`config.mk`:
```
export PLATFORM = asap7
export DESIGN_NAME = stage_sequencer
export DESIGN_NICKNAME = d
export VERILOG_FILES = /design/src/rtl/seq_pkg.sv /design/src/rtl/sat_counter.sv /design/src/rtl/stage_sequencer.sv
export SDC_FILE = /design/constraint.sdc
export NUM_CORES = 1
export LEC_CHECK = 0
export BUFFER_PORTS_ARGS = -buffer_cell BUFx2_ASAP7_75t_R
export CAP_MARGIN = 20
export CORE_MARGIN = 1.2
export CORE_UTILIZATION = 50
export CORNER = BC
export CTS_CLUSTER_SIZE = 16
export DETAILED_ROUTE_END_ITERATION = 12
export MAX_ROUTING_LAYER = M5
export PLACE_DENSITY = 0.8
export SYNTH_ARGS = -nofsm -noshare
export SYNTH_HDL_FRONTEND = slang
export SYNTH_SLANG_ARGS = --single-unit
export TNS_END_PERCENT = 20
```
`constraint.sdc`:
```
# times in ps, capacitances in fF
create_clock -name clk -period 210 [get_ports clk]
set_input_delay 10.5 -clock clk [delete_from_list [all_inputs] [get_ports clk]]
set_output_delay 10.5 -clock clk [all_outputs]
set_load 1 [all_outputs]
```
`src/rtl/seq_pkg.sv`:
```
// rtl/seq_pkg.sv - shared types and constants for the stage sequencer
package seq_pkg;

   typedef enum logic [1:0] {
      SEQ_RUN   = 2'd0,
      SEQ_DRAIN = 2'd1,
      SEQ_DONE  = 2'd2
   } seq_state_t;

   localparam int DEFAULT_FLAG_W = 5;

   // bit positions within the ALU flag vector
   localparam int FLAG_ZERO  = 0;
   localparam int FLAG_EQUAL = 1;
   localparam int FLAG_GT    = 2;
   localparam int FLAG_LT    = 3;
   localparam int FLAG_CARRY = 4;

endpackage

```
`src/rtl/sat_counter.sv`:
```
// rtl/sat_counter.sv - saturating up-counter with synchronous clear
module sat_counter #(
   parameter int W = 16
) (
   input  logic         clk,
   input  logic         clear,
   input  logic         en,
   output logic [W-1:0] count
);

   always_ff @(posedge clk) begin
      if (clear)
         count <= '0;
      else if (en && (count != {W{1'b1}}))
         count <= count + W'(1);
   end

endmodule

```
`src/rtl/stage_sequencer.sv`:
```
// rtl/stage_sequencer.sv - multi-cycle stage sequencer with stall, drain/halt, flag/mode capture and perf counters
module stage_sequencer
   import seq_pkg::*;
#(
   parameter int             NUM_STAGES = 4,
   parameter int             SW         = (NUM_STAGES > 1) ? $clog2(NUM_STAGES) : 1,
   parameter int             D          = 12,
   parameter int             FLAG_W     = DEFAULT_FLAG_W,
   parameter int             FLAG_STAGE = 2,
   parameter logic [D-1:0]   DONE_ADDR  = {D{1'b1}},
   parameter int             CNT_W      = 16
) (
   input  logic                  clk,
   input  logic                  reset,
   input  logic                  stall,
   input  logic                  halt_req,
   input  logic [D-1:0]          prog_ctr,
   input  logic [FLAG_W-1:0]     flags_in,
   input  logic                  flag_we,
   input  logic                  mode_next,
   input  logic                  mode_we,
   output logic [SW-1:0]         stage,
   output logic [NUM_STAGES-1:0] stage_onehot,
   output logic                  last_stage,
   output logic [FLAG_W-1:0]     flags_q,
   output logic                  mode_q,
   output logic                  done,
   output logic [CNT_W-1:0]      cycle_count,
   output logic [CNT_W-1:0]      instr_count
);

   if (NUM_STAGES < 1 || FLAG_STAGE >= NUM_STAGES) begin : g_bad_params
      $error("stage_sequencer: NUM_STAGES must be >= 1 and FLAG_STAGE < NUM_STAGES");
   end

   localparam logic [SW-1:0] LAST_IDX = SW'(NUM_STAGES - 1);
   localparam logic [SW-1:0] FLAG_IDX = SW'(FLAG_STAGE);

   seq_state_t    state, state_next;
   logic [SW-1:0] stage_next;
   logic          halt_pending, halt_pending_next;
   logic          active, retire, drain_req, flag_cap;

   assign active       = (state != SEQ_DONE);
   assign last_stage   = (stage == LAST_IDX);
   assign retire       = last_stage && !stall && active;
   assign flag_cap     = (stage == FLAG_IDX) && !stall && flag_we && active;
   assign stage_onehot = NUM_STAGES'(1) << stage;
   assign done         = (state == SEQ_DONE);

   // the drain condition is sticky once seen; DRAIN itself keeps it asserted
   assign drain_req = halt_req || (prog_ctr == DONE_ADDR) || halt_pending
                      || (state == SEQ_DRAIN);

   always_comb begin
      state_next        = state;
      stage_next        = stage;
      halt_pending_next = halt_pending;
      case (state)
         SEQ_RUN, SEQ_DRAIN: begin
            if (halt_req && stall)
               halt_pending_next = 1'b1;
            if (!stall)
               stage_next = last_stage ? '0 : stage + SW'(1);
            if (drain_req && retire) begin
               state_next = SEQ_DONE;
               stage_next = '0;
            end else if (drain_req) begin
               state_next = SEQ_DRAIN;
            end
         end
         default: begin
            state_next = SEQ_DONE;
            stage_next = '0;
         end
      endcase
   end

   always_ff @(posedge clk) begin
      if (reset) begin
         state        <= SEQ_RUN;
         stage        <= '0;
         halt_pending <= 1'b0;
         flags_q      <= '0;
         mode_q       <= 1'b0;
      end else begin
         state        <= state_next;
         stage        <= stage_next;
         halt_pending <= halt_pending_next;
         if (flag_cap)
            flags_q <= flags_in;
         if (retire && mode_we)
            mode_q <= mode_next;
      end
   end

   sat_counter #(.W(CNT_W)) u_cycle_cnt (
      .clk   (clk),
      .clear (reset),
      .en    (active),
      .count (cycle_count)
   );

   sat_counter #(.W(CNT_W)) u_instr_cnt (
      .clk   (clk),
      .clear (reset),
      .en    (retire),
      .count (instr_count)
   );

endmodule
```
==> results of run 1 <==
-- routing by layer --
metal	vias to the layer above	wire length, um	global-route usage [%]
M7	-	0	-
M6	0	0	-
M5	0	27	2.58
M4	36	56	3.01
M3	153	300	14.5
M2	1275	250	15.2
M1	1029	-	-
-- state kept, by name (all words and copies together) (netlist names) --
register,flops
u_instr_cnt.count,16
u_cycle_cnt.count,16
stage,2
flags_q,5
mode_q,1
state,2
halt_pending,1
-- through the flow --
| stage | hold WS (ps) | instance area [sq um] | worst slack (ps) |
|---|---|---|---|
| finish | 6.51 | 40.5 | 16.4 |
| global route | 5.49 | 40.5 | 12.7 |
| CTS | 0.205 | 40.3 | 17.7 |
| detailed placement | 32.8 | 38.5 | 14.4 |
| global placement | 33.0 | 38.5 | 16.6 |
| floorplan | 21.6 | 31.3 | 9.81 |
-- power by group --
group | switching (W) | internal [W] | total (W) | leakage [nW]
Combinational | 0.0000287 | 0.0000389 | 0.0000676 | 19.1
Clock | 0.0000996 | 0.0000612 | 0.000161 | 0.435
Sequential | 0.00000474 | 0.000314 | 0.000319 | 7.06
-- synthesized netlist by cell type --
cell      count  area (sq um)
AND4x1        5         0.510
XNOR2x2       8          1.28
AO221x2       1         0.160
OR2x6         1         0.175
NAND2x1      12          1.05
INVx1        49          2.14
OR3x1        11         0.962
AOI21x1       6         0.700
OR3x4         1         0.131
INVx3         1        0.0729
AOI211x1      2         0.350
OA21x2        8         0.816
NOR3x1        1         0.160
AO221x1       2         0.292
OR4x1        12          1.22
OR2x4         1         0.117
OR5x1         2         0.233
AO211x2       3         0.700
NOR2x1        9         0.787
OAI21x1       6         0.700
AND2x2       13          1.14
BUFx4f        1         0.117
DFFHQNx1     43          12.5
OA211x2      14          1.63
BUFx2         7         0.510
XOR2x2        1         0.160
AO21x1        5         0.437
AND3x1       16          1.40
BUFx3         1        0.0875
OR2x2         8         0.700
-- worst paths after layout --
check / depth (start not counted) / endpoint / from / slack [ps]
worst min-delay path: 4 / halt_pending / halt_req / 7
worst max register to register: 5 / u_cycle_cnt.count[13] / u_cycle_cnt.count[1] / 16
worst min register to register: 1 / u_cycle_cnt.count[15] / u_cycle_cnt.count[15] / 40
worst max-delay path: 5 / u_cycle_cnt.count[13] / u_cycle_cnt.count[1] / 16
-- layout make-up --
type | count | area (sq um)
Timing Repair Buffer | 101 | 7.58
Inverter | 50 | 2.22
Multi-Input combinational cell | 148 | 15.8
Fill cell | 321 | 18.7
Tap cell | 56 | 1.63
Clock buffer | 8 | 0.671
Sequential cell | 43 | 12.5
-- logic make-up after synthesis --
| group | Yosys count |
|---|---|
| AOI/OAI and AO/OA | 47 |
| and+or+nand+nor | 92 |
| buffers and inverters | 59 |
| xor gates and xnor gates | 9 |
| DFF | 43 |
-- worst max-delay path, cell delays in order (launching register included) --
cell and delay (ps):
DFFHQNx1 51, OR5x1 37, AO211x2 25, OR4x1 34
XNOR2x2 24, AND2x2 14
==> flow_summary.ini, run 1 <==
[sta]
fmax_mhz = 5170
finalMaxSlewViolations = 0
finClkSkew_ps = 3.49
worst_slew_pin_slew_ps = 60.8
fin_crit_sh_pct = 92.2
finalHoldViolCount = 0
slew_headroom_pct = 81.0
fin_tns_setup_ps = 0
setup_violations = 0
rsz0062_at_grt = false
post-route-min-period_ps = 194

[cts]
numCtsBuffers = 5
cts_resized = 0
cts.sink_count = 43
clk_pin_slew_worst_paths_ps = 29
tritoncts = done
cts-hold-fix-buffers = 15
cts_buffer_depth = 2
root_buffer = BUFx2
h-tree-depth = 2
cts_setup_buffers = 0
clk_latency_ps = 40

[cells_and_area]
final_common_cell = BUFx2
final_util_pct = 68.3
final_cell_count_no_fill = 406
fin_nets = 373
diodes = 0
area_growth_pct = 29.3
mostFrequentLayoutCells = BUFx2 (92), INVx1 (49), DFFHQNx1 (43)
drive_above_1_share_pct = 48.3

[logic_synthesis]
synthAdderAreaFrac_pct = 0
ys_types = 30
syn_nets = 274
syn_inst = 250
synth_xor_area_share_pct = 4.61
synth_compound_area_share_pct = 18.5
synth.yosys.seq_area_share_pct = 40.1
synth-simple-area-share_pct = 27.4
ys.warnings.count = 1
synth_comb_area_leader = simple AND/OR/NAND/NOR gates
synth-seq-cells = 43
syn-cell-area_sq_um = 31.3
syn_area_per_cell_sq_um = 0.125

[run_status]
status = completed

[drt]
drc = 0
wl_um = 634
drtIter0Drc = 74
drtPass1Iterations = 4
postRouteAntennaNets = 0
via_count = 2493
viasPerCell = 6.14
wire_per_inst_um = 1.56

[die]
start_util_pct = 52.9
die_area_sq_um = 106
floorplan.die.width_um = 10.3
io_pins = 70
die_h_um = 10.3
core_area_sq_um = 59.2
rows = 28

[critical_path]
endpoint_kind = flip-flop
critPathKind = reg2reg
required_ps = 243
start_kind = flip-flop
worst_ep_arrival_time_ps = 226
worstPathMaxFanout = 7

[grt]
grt_overflow = 0
track_usage_pct = 9.46
grt_pass1_wl_um = 1040
grt_pass1_vias = 2447
grt_start_max_net_pins = 13

[place]
hpwl_um = 489
io_buffers = 69
dp.cells = 381
place_congestion = 0.574

[power_and_ir_drop]
power_w = 0.000547
p_leak_nw = 26.6
ir_drop_mv = 4.18
p_per_area_nw_per_um2 = 13500

[run]
maxCapViolCount = 0

[hold_path]
min_path_type = in2reg
No activity file was read; power rests on OpenSTA's default activity.
==> inputs of run 2 (changes only) <==
--- a/config.mk
+++ b/config.mk
@@ -13,4 +13,5 @@
 export CTS_CLUSTER_SIZE = 16
 export DETAILED_ROUTE_END_ITERATION = 12
+export GPL_ROUTABILITY_DRIVEN = 0
 export MAX_ROUTING_LAYER = M5
 export PLACE_DENSITY = 0.8
==> constraint.sdc (replaced) <==
# times in ps, capacitances in fF
create_clock -name clk -period 210 [get_ports clk]
set_input_delay 21 -clock clk [delete_from_list [all_inputs] [get_ports clk]]
set_output_delay 21 -clock clk [all_outputs]
set_load 1 [all_outputs]
==> run 2 against run 1 <==
Net effect: clock power hardly changed; die area did not move; total power down 0.79%; utilization down 1.2 points; sequential cell count did not move; highest routed layer unchanged.
==> flow_summary.ini, run 2 (same netlist as run 1, synthesis figures left out) <==
[cts]
clk_latency_ps = 40
cts_setup_buffers = 0
cts_resized = 0
cts_buffer_depth = 2
root_buffer = BUFx2
cts.sink_count = 43
h-tree-depth = 2
tritoncts = done
cts-hold-fix-buffers = 7
numCtsBuffers = 5
clk_pin_slew_worst_paths_ps = 28

[sta]
rsz0062_at_grt = false
setup_violations = 0
finalHoldViolCount = 0
finClkSkew_ps = 3.24
finalMaxSlewViolations = 0
fmax_mhz = 5170
hold_ws_ps = 5.27
fin_crit_sh_pct = 92.1
worst_slew_pin_slew_ps = 62.4
fin_tns_setup_ps = 0
slew_headroom_pct = 80.5
post-route-min-period_ps = 193

[critical_path]
required_ps = 243
timing.rr.end = u_cycle_cnt.count[13]
endpoint_kind = flip-flop
cp.buffers_inverters = 0
worst_ep_arrival_time_ps = 226
critPathKind = reg2reg
reg2reg_slack_ps = 17
critPathTopFamily = simple AND/OR/NAND/NOR gates
max_stage_delay_ps = 51
path_cells = OR5x1, AO211x2, OR4x1, XNOR2x2, AND2x2
critPathSlowestCell = DFFHQNx1
timing.rr.start = u_cycle_cnt.count[1]
worstPathMaxFanout = 7
start_kind = flip-flop
reg2regPathDepth = 5

[drt]
wire_per_inst_um = 1.55
wl_um = 612
drtIter0Drc = 89
drtPass1Iterations = 3
via_count = 2412
drc = 0
viasPerCell = 6.09
postRouteAntennaNets = 0

[run_status]
status = completed

[power_and_ir_drop]
p_leak_nw = 26.1
power_w = 0.000543
p_per_area_nw_per_um2 = 13700
ir_drop_mv = 4.17

[die]
start_util_pct = 52.9
floorplan.die.width_um = 10.3
die_area_sq_um = 106
die_h_um = 10.3
io_pins = 70
rows = 28
core_area_sq_um = 59.2

[cells_and_area]
reg_top3 = u_cycle_cnt.count x16, u_instr_cnt.count x16, flags_q x5
fin_nets = 363
drive_above_1_share_pct = 46.8
area_growth_pct = 27.0
mostFrequentLayoutCells = BUFx2 (82), INVx1 (49), DFFHQNx1 (43)
diodes = 0
final_common_cell = BUFx2
final_area_sq_um = 39.7
final_util_pct = 67.1

[place]
hpwl_um = 489
io_buffers = 69
placed_cell_area_sq_um = 38.5

[hold_path]
min_path_type = in2reg
hold_end = halt_pending
min_from = halt_req
hold_depth = 3

[grt]
grt_overflow = 0
grt_pass1_vias = 2412
grt_pass1_wl_um = 1020
track_usage_pct = 9.19
grt_start_max_net_pins = 13

[run]
maxCapViolCount = 0
[run 2: cell count changes in the layout (fill, tap and decap cells not counted)]
cell,previous run,this run
BUFx2,92,82
[run 2: tightest hold or removal path, stage by stage]
cell    delay (ps)
BUFx2           11
AND3x1          11
OA21x2          15
[run 2: metrics by stage]
stage          instances  worst slack (ps)
2_1_floorplan        250              9.81
3_3_place_gp         381              16.6
3_5_place_dp         381              14.4
4_1_cts              396              17.8
5_1_grt              396              12.4
6_report             396              16.6
[run 2: layout make-up]
class	instances	area (sq um)
Inverter	50	2.22
Tap cell	56	1.63
Sequential cell	43	12.5
Multi-Input combinational cell	148	15.8
Fill cell	329	19.5
Timing Repair Buffer	91	6.85
Clock buffer	8	0.671
[run 2: layer usage]
layer	track usage, %	routed length [um]	share of wire (%)	vias to the layer above
M2	14.9	244	40	1230
M1	-	-	-	1009
M5	2.74	30	4.9	0
M4	2.98	52	8.5	36
M7	-	0	0	-
M3	13.9	284	46	137
M6	-	0	0	0
[run 2: how the worst max path moves through the flow]
stage                     depth (start not counted)                 start  slack, ps               endpoint
after floorplan                                   8              stage[0]         10  u_instr_cnt.count[13]
after global placement                            5  u_instr_cnt.count[0]         17  u_instr_cnt.count[14]
after detailed placement                          5  u_instr_cnt.count[0]         14  u_instr_cnt.count[14]
after CTS                                         5  u_instr_cnt.count[0]         18   u_instr_cnt.count[9]
after global routing                              5  u_cycle_cnt.count[1]         12  u_cycle_cnt.count[13]
final                                             5  u_cycle_cnt.count[1]         17  u_cycle_cnt.count[13]
[run 2: power by group]
part / switching [W] / internal [W]
sequential: 0.00000470 / 0.000314
combinational: 0.0000275 / 0.0000361
clock: 0.0000994 / 0.0000612
==> inputs of run 3 (changes only) <==
Settings changed: PLACE_DENSITY 0.8 to default, PLACE_DENSITY_LB_ADDON from default to 0.15.
==> run 3 against run 2 <==
Net effect: setup slack worse by 5.6 ps; critical path depth unchanged; sequential share of layout area down 0.23 points; final cell count up 0.51%; utilization up 0.49 points; die area unchanged; clock skew up 1.2 ps; worst hold slack better by 0.14 ps; largest cell class unchanged; largest power group unchanged.
==> flow_summary.ini, run 3 (same netlist as run 1, synthesis figures left out) <==
[sta]
setup_violations = 0
finClkSkew_ps = 4.41
post-route-min-period_ps = 199
finalMaxSlewViolations = 0
rsz0062_at_grt = false
finalHoldViolCount = 0
slew_headroom_pct = 78.7
hold_ws_ps = 5.41
worst_slew_pin_slew_ps = 68.3
fin_tns_setup_ps = 0
fin_crit_sh_pct = 94.8
fmax_mhz = 5030

[critical_path]
required_ps = 237
critPathKind = reg2reg
reg2reg_slack_ps = 11
timing.rr.start = u_instr_cnt.count[0]
start_kind = flip-flop
timing.rr.end = u_instr_cnt.count[9]
endpoint_kind = flip-flop
worstPathMaxFanout = 5
worst_ep_arrival_time_ps = 226
reg2regPathDepth = 5

[die]
floorplan.die.width_um = 10.3
die_area_sq_um = 106
rows = 28
die_h_um = 10.3
core_area_sq_um = 59.2
io_pins = 70
start_util_pct = 52.9

[drt]
wl_um = 605
drtPass1Iterations = 3
via_count = 2337
postRouteAntennaNets = 0
wire_per_inst_um = 1.52
m3_length_um = 260
drt-m2-wl_um = 277
drtIter0Drc = 48
dr_wl_m4_um = 43
drc = 0
viasPerCell = 5.87

[cells_and_area]
final_common_cell = BUFx2
drive_above_1_share_pct = 47.1
final_util_pct = 67.6
diodes = 0
area_growth_pct = 27.9
fillers = 354
mostFrequentLayoutCells = BUFx2 (81), INVx1 (49), DFFHQNx1 (43)
fin_nets = 365
reg_top3 = u_cycle_cnt.count x16, u_instr_cnt.count x16, flags_q x5

[grt]
grt_start_max_net_pins = 21
grt_pass1_vias = 2316
grt_overflow = 0
track_usage_pct = 9.23
grt_pass1_wl_um = 1020

[power_and_ir_drop]
ir_drop_mv = 3.63
switching_power_w = 0.000138
p_leak_nw = 26.5
p_per_area_nw_per_um2 = 14200
p_clk_share_pct = 32.6
combPwrFrac_pct = 11.2
netSwitchingFraction_pct = 24.3
pwr-share-seq_pct = 56.2
p_int_w = 0.000429

[cts]
root_buffer = BUFx2
tritoncts = done
cts_resized = 0
h-tree-depth = 2
cts.sink_count = 43
clk_pin_slew_worst_paths_ps = 30
cts_buffer_depth = 2
clk_latency_ps = 41
numCtsBuffers = 5

[place]
io_buffers = 69
hpwl_um = 477

[hold_path]
min_from = mode_we
min_path_type = in2reg
hold_end = mode_q
hold_depth = 3

[run_status]
status = completed

[run]
maxCapViolCount = 0
run 3: cell types whose count changed in the layout (fill, tap and decap cells not counted):
cell and delta:
BUFx3 +2, BUFx4f -1, BUFx12 +1, INVx3 +1
BUFx2 -1
run 3: timing repair:
item / CTS / global route
endpoints found under the hold margin: 11 / 0
setup buffers: 0 / 0
hold buffers: 7 / 0
run 3: through the flow:
stage / area [sq um] / std cells / setup WS, ps / power (W)
floorplan: 31.3 / 250 / 9.81 / 0.000367
global placement: 38.7 / 383 / 16.5 / 0.000392
detailed placement: 38.7 / 383 / 14.1 / 0.000392
CTS: 40.0 / 398 / 12.3 / 0.000569
global route: 40.0 / 398 / 7.45 / 0.000581
finish: 40.0 / 398 / 11.0 / 0.000567
run 3: cell type report:
cell class                      count  area [sq um]  area share [%]
Multi-Input combinational cell    148          15.8            39.5
Sequential cell                    43          12.5            31.3
Tap cell                           56          1.63            4.08
Clock inverter                      1        0.0729           0.182
Inverter                           50          2.22            5.54
Timing Repair Buffer               93          7.03            17.6
Clock buffer                        7         0.714            1.79
run 3: worst max-delay path by stage:
stage / from / to / depth (start not counted)
2_1_floorplan: stage[0] / u_instr_cnt.count[13] / 8
3_3_place_gp: u_cycle_cnt.count[0] / u_cycle_cnt.count[13] / 5
3_5_place_dp: u_instr_cnt.count[0] / u_instr_cnt.count[14] / 5
4_1_cts: u_instr_cnt.count[0] / u_instr_cnt.count[9] / 5
5_1_grt: u_instr_cnt.count[0] / u_instr_cnt.count[9] / 5
6_report: u_instr_cnt.count[0] / u_instr_cnt.count[9] / 5
run 3: worst max-delay path, cell delays in order (launching register included):
cell	delay, ps
DFFHQNx1	46
OR4x1	37
OR2x4	27
OR4x1	36
OR3x1	27
AOI211x1	11
run 3: power by group through the flow:
stage	Combinational (W)	Clock [W]	Sequential [W]
after global placement	0.0000608	0	0.000331
after global routing	0.0000671	0.000195	0.000319
final	0.0000636	0.000185	0.000319
after CTS	0.0000641	0.000186	0.000319
after floorplan	0.0000350	0	0.000332
after detailed placement	0.0000611	0	0.000331
run 3: metal layers:
metal	share of wire (%)	track usage (%)	vias to the layer above
M1	-	-	1013
M4	7.1	2.57	32
M7	0	-	-
M3	43	12.6	117
M2	46	17.2	1175
M6	0	-	0
M5	3.8	2.27	0
